File: config.mk
export PLATFORM = ihp-sg13g2
export DESIGN_NAME = pipe_stage_reg
export DESIGN_NICKNAME = d
export VERILOG_FILES = /design/src/rtl/pipe_stage_reg.sv
export SDC_FILE = /design/constraint.sdc
export NUM_CORES = 1
export LEC_CHECK = 0
export BUFFER_PORTS_ARGS = -buffer_cell sg13g2_buf_1
export CORE_MARGIN = 17
export CORE_UTILIZATION = 52
export DETAILED_ROUTE_END_ITERATION = 10
export PLACE_DENSITY = 0.76
export SYNTH_ARGS = -nofsm -noshare
export SYNTH_HDL_FRONTEND = slang
export SYNTH_SLANG_ARGS = --single-unit
File: constraint.sdc
create_clock -name clk -period 1.9 [get_ports clk]
set_clock_uncertainty 0.2 [all_clocks]
set_input_delay 0.095 -clock clk [delete_from_list [all_inputs] [get_ports clk]]
set_output_delay 0.095 -clock clk [all_outputs]
set_load 0.005 [all_outputs]
File: src/rtl/pipe_stage_reg.sv
// Elastic pipeline-stage register: a main entry that drives the outputs plus a
// one-entry skid buffer. in_ready comes straight from a flop, so the
// downstream ready signal has no combinational path back to the upstream stage.
// Bubbles always present an all-zero control bundle.
// Optional build macro: PIPE_STAGE_REG_PERF_EN adds stall/bubble counters.
module pipe_stage_reg #(
  parameter int unsigned CTRL_W = 9,
  parameter int unsigned DATA_W = 138
) (
  input  logic              clk,
  input  logic              rst_n,
  input  logic              flush,
  input  logic              in_valid,
  output logic              in_ready,
  input  logic [CTRL_W-1:0] in_ctrl,
  input  logic [DATA_W-1:0] in_data,
  output logic              out_valid,
  input  logic              out_ready,
  output logic [CTRL_W-1:0] out_ctrl,
  output logic [DATA_W-1:0] out_data
`ifdef PIPE_STAGE_REG_PERF_EN
  ,
  output logic [31:0]       stall_cnt,
  output logic [31:0]       bubble_cnt
`endif
);

  localparam int unsigned CNT_W = 32;

  logic              skid_valid;
  logic [CTRL_W-1:0] skid_ctrl;
  logic [DATA_W-1:0] skid_data;

  logic              in_fire;
  logic              main_valid_d;
  logic              skid_valid_d;
  logic              in_ready_d;
  logic [CTRL_W-1:0] out_ctrl_d;
  logic [DATA_W-1:0] out_data_d;
  logic [CTRL_W-1:0] skid_ctrl_d;
  logic [DATA_W-1:0] skid_data_d;

  // Next-state for the main entry and skid; flush beats normal operation.
  always_comb begin
    in_fire      = in_valid & in_ready;
    main_valid_d = out_valid;
    skid_valid_d = skid_valid;
    out_ctrl_d   = out_ctrl;
    out_data_d   = out_data;
    skid_ctrl_d  = skid_ctrl;
    skid_data_d  = skid_data;

    if (flush) begin
      // Discard everything; data payload is left as-is, only control is zeroed.
      main_valid_d = 1'b0;
      skid_valid_d = 1'b0;
      out_ctrl_d   = '0;
    end else if (!out_valid || out_ready) begin
      if (skid_valid) begin
        // Skid full implies in_ready=0, so no input can arrive concurrently.
        main_valid_d = 1'b1;
        skid_valid_d = 1'b0;
        out_ctrl_d   = skid_ctrl;
        out_data_d   = skid_data;
      end else if (in_fire) begin
        main_valid_d = 1'b1;
        out_ctrl_d   = in_ctrl;
        out_data_d   = in_data;
      end else begin
        main_valid_d = 1'b0;
        out_ctrl_d   = '0;
      end
    end else if (in_fire) begin
      // Main is stalled: park the new entry in the skid.
      skid_valid_d = 1'b1;
      skid_ctrl_d  = in_ctrl;
      skid_data_d  = in_data;
    end

    in_ready_d = !skid_valid_d;
  end

  // State registers with synchronous active-low reset.
  always_ff @(posedge clk) begin
    if (!rst_n) begin
      out_valid  <= 1'b0;
      skid_valid <= 1'b0;
      in_ready   <= 1'b0;
      out_ctrl   <= '0;
      out_data   <= '0;
      skid_ctrl  <= '0;
      skid_data  <= '0;
    end else begin
      out_valid  <= main_valid_d;
      skid_valid <= skid_valid_d;
      in_ready   <= in_ready_d;
      out_ctrl   <= out_ctrl_d;
      out_data   <= out_data_d;
      skid_ctrl  <= skid_ctrl_d;
      skid_data  <= skid_data_d;
    end
  end

`ifdef PIPE_STAGE_REG_PERF_EN
  logic             stall_inc;
  logic             bubble_inc;
  logic [CNT_W-1:0] stall_cnt_d;
  logic [CNT_W-1:0] bubble_cnt_d;

  // Counter increments: stalled output, idle output, or a flush that kills work.
  always_comb begin
    stall_inc    = out_valid & !out_ready;
    bubble_inc   = !out_valid | (flush & (out_valid | skid_valid));
    stall_cnt_d  = stall_cnt;
    bubble_cnt_d = bubble_cnt;
    if (stall_inc)  stall_cnt_d  = stall_cnt + CNT_W'(1);
    if (bubble_inc) bubble_cnt_d = bubble_cnt + CNT_W'(1);
  end

  // Performance counters, wrapping modulo 2^32.
  always_ff @(posedge clk) begin
    if (!rst_n) begin
      stall_cnt  <= '0;
      bubble_cnt <= '0;
    end else begin
      stall_cnt  <= stall_cnt_d;
      bubble_cnt <= bubble_cnt_d;
    end
  end
`endif

endmodule
==> results of run 1 <==
-- kinds of logic (layout without fill, tap and decap cells) --
family / Yosys count / in the layout / synth area share [%]
flops: 297 / 297 / 49.0
buf+inv: 129 / 705 / 6.10
mux: 423 / 423 / 25.9
simple gates: 590 / 590 / 18.1
compound gates: 29 / 29 / 0.905
other cells: 1 / 297 / 0.0245
-- per-layer routing --
layer | vias up | GRT usage (%)
Metal1 | 6525 | -
Metal2 | 5284 | 25.9
Metal3 | 170 | 14.4
Metal4 | 0 | 0.317
Metal5 | - | 0
-- worst max-delay path, stage by stage --
cell and delay, ns:
dlygate4sd3_1 0.38, buf_1 0.09, nand2b_1 0.20, nor3_2 0.17
buf_1 0.19, buf_2 0.19, buf_2 0.19, mux2_1 0.19
-- power by group through the flow --
stage	clock network (mW)	logic, mW	registers [mW]
floorplan	0	0.564	8.71
global placement	0	0.793	8.72
detailed placement	0	0.808	8.72
CTS	5.35	1.01	8.65
global route	5.56	1.12	8.66
finish	5.28	1.02	8.65
-- flip-flops by register name (all words and copies together) (netlist names) --
name        flops
skid_ctrl       9
in_ready        1
skid_valid      1
out_valid       1
out_data      138
out_ctrl        9
skid_data     138
-- cell type report --
class                           count  share of cell area, %
Sequential cell                   297                   37.8
Multi-Input combinational cell   1042                   34.6
Timing Repair Buffer              645                   16.4
Tie cell                          297                   5.61
Clock buffer                       50                   5.39
Inverter                            9                  0.127
Clock inverter                      1                 0.0142
-- placed cells by master, fill, tap and decap left out, drive strengths merged --
| cell | Yosys | final |
|---|---|---|
| o21ai | 9 | 9 |
| or3 | 1 | 1 |
| dlygate4sd3 | 0 | 154 |
| nand2b | 2 | 2 |
| or2 | 9 | 9 |
| nand3b | 1 | 1 |
| inv | 9 | 10 |
| tiehi | 1 | 297 |
| dfrbpq | 297 | 297 |
| and2 | 570 | 570 |
| mux2 | 423 | 423 |
| nand2 | 1 | 1 |
| buf | 120 | 541 |
| a21oi | 20 | 20 |
| nor2b | 3 | 3 |
| nor3 | 3 | 3 |
-- worst max path at each step --
stage,start,end,slack (ns),cells after the start
final,out_ready,skid_data[64]$_SDFFE_PN0P_,0.20,8
after global routing,out_ready,skid_data[43]$_SDFFE_PN0P_,0.13,8
after CTS,out_ready,skid_data[43]$_SDFFE_PN0P_,0.22,8
after detailed placement,out_valid$_SDFFE_PP0P_,skid_data[64]$_SDFFE_PN0P_,0.29,6
after global placement,out_ready,skid_data[40]$_SDFFE_PN0P_,0.30,7
after floorplan,out_valid$_SDFFE_PP0P_,out_data[100]$_SDFFE_PN0P_,0.68,7
-- stage by stage --
stage | instance area, um^2 | total power [mW] | hold WS [ns] | utilization, % | setup WS (ns)
global placement | 33900 | 9.51 | 0.124 | 60.6 | 0.297
global route | 38500 | 15.3 | 0.163 | 68.8 | 0.127
detailed placement | 33900 | 9.53 | 0.127 | 60.6 | 0.289
finish | 38500 | 15.0 | 0.140 | 68.8 | 0.195
CTS | 38500 | 15.0 | 0.138 | 68.8 | 0.217
floorplan | 31800 | 9.28 | 0.0421 | - | 0.680
==> impl_results.md, run 1 <==
- Status: completed
- Slew Viols, Final: 0
- Internal power: 12.7 mW
- Hold Crit Class: register to register
- Area of the core: 0.0559 mm^2
- RSZ-0062 raised after global routing: false
- Number of gates resized after CTS: 0
- Worst EP required: 1.88 ns
- Fmax: 0.587 GHz
- Share of total power in sequential cells: 57.9%
- Clock root buffer: buf_8
- Highest routed layer: Metal4
- Max_slew headroom: 89.4%
- Reg2reg setup slack: 0.28 ns
- Total grt overflow: 0
- Clk buf depth: 3
- RR Startpoint: out_valid$_SDFFE_PP0P_
- Via/cell ratio: 5.12
- Setup crit end kind: register
- Starting Density: 53.1%
- Share of cells above drive strength 1: 3.89%
- Nets@finish: 2,491
- Leak: 1400 nW
- Final setup violation count: 0
- Cell Area, Synth: 0.0297 mm^2
- Post-synth top flop: dfrbpq_1
- Post-CTS Hold Buffers: 154
- VDD IR max: 0.00406 V
- # IOs: 301
- Max-cap check violation count: 0
- HPWL Detailed: 43,600 um
- Largest net degree at the start of global routing: 9
- Hold Fails Final Rpt: 0
- Area grow syn2layout: 29.6%
- Die area: 0.0745 mm^2
- Number of CTS-inserted buffers: 47
- DR iter-0 viols: 553
- Worst-Margin Slew: 0.265 ns
- Synthesis-stage register bit count: 297
- Sw Ratio: 15.3%
- Synth unique cells: 21
- Max-fanout violation count: 0
- CTS H-Tree Depth: 3
- Row count: 62
- Seq/Total Area, Yosys: 49.0%
- Post-synth top area cell: dfrbpq_1
- DR WL Metal3: 22,600 um
- Routed len/inst: 24.4 um
- Count leader, synth: and2_1
- Footprint of the multi-input gates: 0.0133 mm^2
- Min-delay src: skid_ctrl[8]$_SDFFE_PN0P_
- Critical path class: input pin to register
- Tap cells: 0
- Clock power frac: 35.3%
- Via count: 12,000
- Clock slew at reported path FFs: 0.03 ns
- Vias in the first global route: 12,900
- Setup Fix Bufs, Post-CTS: 0
- Metal2 wire length: 33,000 um
- Antenna diodes: 0
- Critical Path Start Type: input pin
- Reg-to-Reg End: skid_data[64]$_SDFFE_PN0P_
- Fillers: 2,467
- CTS tree: built
- PD cells: 389 mW/mm^2
- WHS Path Cells: 2
- Register area: 0.0145 mm^2
- Post-route insts no fill: 2,341
- Final Cycle Share: 89.7%
- Die span in x: 273 um
- Dpl cells: 2,136
- Mean post-synth cell area: 20.2 um^2
- Drt pass-1 iters: 4
- Antenna violations before repair: 0
- Commonest cells in the netlist: 570 x and2_1, 423 x mux2_1, 297 x dfrbpq_1, 58 x buf_1, 22 x buf_2
- Synth area leaders: dfrbpq_1 49%, mux2_1 26%, and2_1 17%
- GPL Wtd Cong: 0.524
- Min cycle time layout: 1.70 ns
- Die H: 273 um
- Sw Pwr: 2.29 mW
- Setup tns final: 0 ns
- Reg2reg path depth: 6
- I/O Buffers: 300
- Arrival time worst endpoint: 1.68 ns
- Cells after synthesis: 1,469
- # clock sinks: 297
- ANT nets after route: 0
- Yosys warnings: 1
- Post-synth top area share: 49.0%
- Crit Path Max Fanout: 8
- DRC: 0
- Clock Latency Late Sink: 0.31 ns
- Routed wire length: 57,200 um
- Gate power share: 6.8%
- WHS Endpoint: out_ctrl[8]$_SDFFE_PP0P_
- First-pass GRT wire length: 87,900 um
- GRT Total Usage: 9.87%
- Metal4 wire len: 1600 um
Power figures use the tool's default switching activity.
==> inputs of run 2 (changes only) <==
- CORE_ASPECT_RATIO: unset -> 1.5
==> impl_results.md, run 2 (same netlist as run 1, synthesis figures left out) <==
- Max_slew headroom: 86.3% (-3.1 points)
- Row count: 76 (+23%)
- # IOs: 301 (unchanged)
- Clock Latency Late Sink: 0.27 ns (-0.04 ns)
- Via/cell ratio: 5.09 (-0.48%)
- Commonest non-fill, non-tap cells in the layout: 570 x and2_1, 470 x buf_1, 423 x mux2_1
- Max-cap check violation count: 0 (unchanged)
- Share of cells above drive strength 1: 3.53% (-0.36 points)
- Worst path bufs/invs: 4 (-1)
- Hold Crit Class: input pin to register
- Routed len/inst: 24.3 um (-0.67%)
- Status: completed
- Critical path class: input pin to register
- Area of the core: 0.0558 mm^2 (-0.11%)
- First-pass GRT wire length: 89,300 um (+1.6%)
- # clock sinks: 297 (unchanged)
- GPL Wtd Cong: 0.535 (+2.2%)
- Critical Path Max Stage Delay: 0.38 ns (about the same)
- Clock root buffer: buf_16
- Via count: 12,000 (-0.050%)
- Starting Density: 53.1% (+0.059 points)
- DRC: 0 (unchanged)
- Largest registers: out_data x138, skid_data x138
- Area grow syn2layout: 30.3%
- Vias in the first global route: 13,000 (+1.2%)
- Number of CTS-inserted buffers: 47 (unchanged)
- Reg-to-Reg End: out_data[65]$_SDFFE_PN0P_
- RR Startpoint: out_valid$_SDFFE_PP0P_
- Antenna violations before repair: 0 (unchanged)
- Commonest non-fill, non-tap cell in the layout: and2_1
- Reg2reg path depth: 5 (-1)
- GRT Total Usage: 9.98% (+0.11 points)
- Worst-Margin Slew: 0.343 ns (+0.0782 ns)
- Crit Path Max Fanout: 8 (unchanged)
- Post-route insts no fill: 2,351 (+0.43%)
- ANT nets after route: 0 (unchanged)
- Routed wire length: 57,100 um (-0.25%)
- Top Family by Delay on Critical Path: buffers and inverters
- Total grt overflow: 0 (unchanged)
- Critical Path Start Type: input pin
- Largest net degree at the start of global routing: 9 (unchanged)
- WHS Endpoint: out_data[50]$_SDFFE_PN0P_
- Tap cells: 0 (unchanged)
- HPWL Detailed: 43,000 um (-1.4%)
- Setup Fix Bufs, Post-CTS: 0 (unchanged)
- RSZ-0062 raised after global routing: false
- VDD IR max: 0.0108 V (+170%)
- Number of cells on the critical path: 7 (-1)
- Hold Fails Final Rpt: 0 (unchanged)
- Dpl cells: 2,146 (+0.47%)
- Critical-path cell list: dlygate4sd3_1, buf_1, a21oi_2, or3_1, buf_4, buf_1, mux2_1
- PD cells: 398 mW/mm^2 (+2.4%)
- Critical-path top delay cell: dlygate4sd3_1
- CTS tree: built
- Final setup violation count: 0 (unchanged)
- Max-fanout violation count: 0 (unchanged)
- Die H: 327 um (+20%)
- WHS Path Cells: 3 (+1)
- Setup tns final: 0 ns (unchanged)
- Final Cycle Share: 93.7% (+4.0 points)
- Setup crit end kind: register
- I/O Buffers: 300 (unchanged)
- Clk buf depth: 3 (unchanged)
- Die area: 0.0748 mm^2 (+0.45%)
- CTS H-Tree Depth: 3 (unchanged)
- Antenna diodes: 0 (unchanged)
- Arrival time worst endpoint: 1.72 ns (+0.04 ns)
- Min-delay src: rst_n
- Min cycle time layout: 1.78 ns (+0.0766 ns)
- Slew Viols, Final: 0 (unchanged)
- Nets@finish: 2,501 (+0.40%)
- Final core utilization: 69.3% (+0.49 points)
- Worst EP required: 1.84 ns (-0.04 ns)
- Die span in x: 229 um (-16%)
- Leak: 1380 nW (-1.6%)
- Reg2reg setup slack: 0.21 ns (-0.07 ns)
- Clock slew at reported path FFs: 0.03 ns (about the same)
- Critical path origin: in_valid
- Drt pass-1 iters: 4 (unchanged)
- Fmax: 0.561 GHz (-4.3%)
- DR iter-0 viols: 505 (-8.7%)
- Critical path's most frequent cell: buf_1
[run 2: changes by cell type in the layout (fill, tap and decap cells not counted), sizes merged]
| cell | delta |
|---|---|
| buf | +10 |
[run 2: power by group]
part / switching, mW / internal (mW) / total, mW
clock network: 1.89 / 3.83 / 5.72
logic: 0.444 / 0.578 / 1.02
registers: 0.0384 / 8.62 / 8.65
total: 2.38 / 13.0 / 15.4
[run 2: worst max path at each step]
stage | end | slack [ns]
6_report | out_data[65]$_SDFFE_PN0P_ | 0.12
5_1_grt | out_data[65]$_SDFFE_PN0P_ | 0.05
4_1_cts | out_data[78]$_SDFFE_PN0P_ | 0.13
3_3_place_gp | out_data[80]$_SDFFE_PN0P_ | 0.26
2_1_floorplan | out_data[100]$_SDFFE_PN0P_ | 0.68
3_5_place_dp | out_data[9]$_SDFFE_PN0P_ | 0.20
[run 2: worst reg2reg max path, stage by stage (launching register included)]
cell and delay (ns):
dfrbpq_1 0.19, nor2b_1 0.16, or3_1 0.34, buf_4 0.23, buf_1 0.23, mux2_1 0.22
[run 2: through the flow]
stage | instance area [um^2] | total power [mW] | hold slack [ns] | setup WS (ns)
6_report | 38700 | 15.4 | 0.0649 | 0.119
5_1_grt | 38700 | 15.8 | 0.0535 | 0.0484
4_1_cts | 38700 | 15.5 | 0.0302 | 0.127
3_5_place_dp | 33900 | 9.53 | 0.127 | 0.203
3_3_place_gp | 33900 | 9.51 | 0.121 | 0.257
2_1_floorplan | 31800 | 9.28 | 0.0421 | 0.680
[run 2: timing repair]
item,CTS,global route
hold endpoints to repair,266,0
hold buffers,154,0
gates resized for setup,0,0
[run 2: cell type report]
class,instances,area [um^2]
timing repair buffer,655,6340
sequential,297,14500
clock inverter,1,5.44
fill,2467,17200
inverter,9,49.0
multi-input combinational,1042,13300
tie,297,2160
clock buffer,50,2270
[run 2: layer usage]
metal / track usage (%) / wire (um) / share of wire, % / vias up
Metal5: 0 / 0 / 0 / -
Metal2: 26.0 / 32600 / 57 / 5295
Metal1: - / - / - / 6550
Metal4: 0.193 / 1190 / 2.1 / 0
Metal3: 14.7 / 23300 / 41 / 128
==> inputs of run 3 (changes only) <==
- CORE_MARGIN: 17 -> 20
==> impl_results.md, run 3 (same netlist as run 1, synthesis figures left out) <==
- Status: completed
- # clock sinks: 297 (unchanged)
- Post-route insts no fill: 2,339 (-0.51%)
- Final Cycle Share: 88.0% (-5.8 points)
- VDD IR max: 0.0111 V (+2.2%)
- Fmax: 0.598 GHz (+6.5%)
- Largest net degree at the start of global routing: 9 (unchanged)
- Max-fanout violation count: 0 (unchanged)
- Row count: 76 (unchanged)
- Routed wire length: 58,400 um (+2.4%)
- Slew Viols, Final: 0 (unchanged)
- First-pass GRT wire length: 90,400 um (+1.2%)
- Clock Latency Late Sink: 0.27 ns (about the same)
- Tap cells: 0 (unchanged)
- CTS tree: built
- Commonest non-fill, non-tap cells in the layout: 570 x and2_1, 454 x buf_1, 423 x mux2_1
- CTS H-Tree Depth: 3 (unchanged)
- RSZ-0062 raised after global routing: false
- Setup crit end kind: register
- Total grt overflow: 0 (unchanged)
- Setup tns final: 0 ns (unchanged)
- Area of the core: 0.0560 mm^2 (+0.25%)
- Clock slew at reported path FFs: 0.02 ns (about the same)
- Arrival time worst endpoint: 1.62 ns (-0.10 ns)
- DRC: 0 (unchanged)
- Die area: 0.0782 mm^2 (+4.5%)
- Reg2reg path depth: 6 (+1)
- Via count: 12,000 (-0.033%)
- Critical path class: input pin to register
- Clock root buffer: buf_16
- Max-cap check violation count: 0 (unchanged)
- Setup Fix Bufs, Post-CTS: 0 (unchanged)
- Clk buf depth: 3 (unchanged)
- Hold Fails Final Rpt: 0 (unchanged)
- Dpl ws: 0.288 ns (+0.0850 ns)
- Fillers: 2,479 (+0.49%)
- Die H: 333 um (+1.8%)
- Crit Path Max Fanout: 8 (unchanged)
- Worst-Margin Slew: 0.274 ns (-0.0694 ns)
- I/O Buffers: 300 (unchanged)
- ANT nets after route: 0 (unchanged)
- GRT Total Usage: 9.81% (-0.17 points)
- Largest registers: out_data x138, skid_data x138
- DR iter-0 viols: 448 (-11%)
- Number of CTS-inserted buffers: 47 (unchanged)
- Worst EP required: 1.85 ns (about the same)
- Antenna violations before repair: 0 (unchanged)
- Routed len/inst: 25.0 um (+2.9%)
- Commonest non-fill, non-tap cell in the layout: and2_1
- Antenna diodes: 0 (unchanged)
- Dpl cells: 2,136 (-0.47%)
- Via/cell ratio: 5.12 (+0.48%)
- Leak: 1390 nW (+0.99%)
- Area grow syn2layout: 30.0%
- WHS Path Cells: 4 (+1)
- Starting Density: 53.0% (-0.13 points)
- Critical Path Start Type: input pin
- Drt pass-1 iters: 5 (+1)
- Max_slew headroom: 89.1% (+2.8 points)
- Nets@finish: 2,489 (-0.48%)
- Final setup violation count: 0 (unchanged)
- HPWL Detailed: 44,100 um (+2.4%)
- Die span in x: 235 um (+2.6%)
- Min cycle time layout: 1.67 ns (-0.109 ns)
- PD cells: 399 mW/mm^2 (+0.17%)
- Hold Crit Class: input pin to register
- # IOs: 301 (unchanged)
- GPL Wtd Cong: 0.541 (+1.1%)
- Vias in the first global route: 12,900 (-0.96%)
- PnR worst setup slack: 0.228 ns (+0.109 ns)
- Share of cells above drive strength 1: 3.81% (+0.27 points)
==> run 3: power breakdown <==
part,switching (mW),internal [mW],total [mW]
clock network,1.89,3.83,5.72
logic,0.446,0.569,1.02
registers,0.0374,8.62,8.65
total,2.38,13.0,15.4
==> run 3: path summary, 6_finish.rpt <==
| path | from | to | slack (ns) |
|---|---|---|---|
| min | rst_n | skid_ctrl[1]$_SDFFE_PN0P_ | 0.05 |
| min reg2reg | out_ctrl[1]$_SDFFE_PP0P_ | out_ctrl[1]$_SDFFE_PP0P_ | 0.14 |
| max | in_valid | out_data[18]$_SDFFE_PN0P_ | 0.23 |
| max reg2reg | skid_valid$_SDFF_PN0_ | out_data[121]$_SDFFE_PN0P_ | 0.31 |
==> run 3: cell type report <==
cell class,count,area (um^2),area share [%]
inverter,9,49.0,0.127
sequential,297,14500,37.7
clock buffer,50,2270,5.88
timing repair buffer,643,6260,16.2
clock inverter,1,5.44,0.0141
multi-input combinational,1042,13300,34.5
tie,297,2160,5.59
==> run 3: routing by layer <==
metal	up-vias	routed length (um)	global-route usage (%)
Metal4	0	1750	0.500
Metal5	-	0	0
Metal1	6521	-	-
Metal3	183	24100	14.2
Metal2	5265	32500	25.7
==> run 3: worst max-delay path: stages <==
cell and delay (ns):
dlygate4sd3_1 0.39, buf_1 0.12, a21oi_2 0.11, or3_1 0.21
buf_8 0.14, buf_2 0.15, buf_1 0.21, mux2_1 0.20
==> run 3: through the flow <==
step / hold WS [ns] / instance area, um^2 / power, mW / utilization (%)
2_1_floorplan: 0.0421 / 31800 / 9.28 / -
3_3_place_gp: 0.121 / 33800 / 9.50 / 60.4
3_5_place_dp: 0.125 / 33800 / 9.52 / 60.4
4_1_cts: 0.0220 / 38600 / 15.5 / 68.9
5_1_grt: 0.0386 / 38600 / 15.8 / 68.9
6_report: 0.0536 / 38600 / 15.4 / 68.9
==> run 3: repair_timing <==
action / 4_1_cts / 5_1_grt
gates resized for setup: 0 / 0
hold endpoints to repair: 266 / 0
hold buffers: 152 / 0
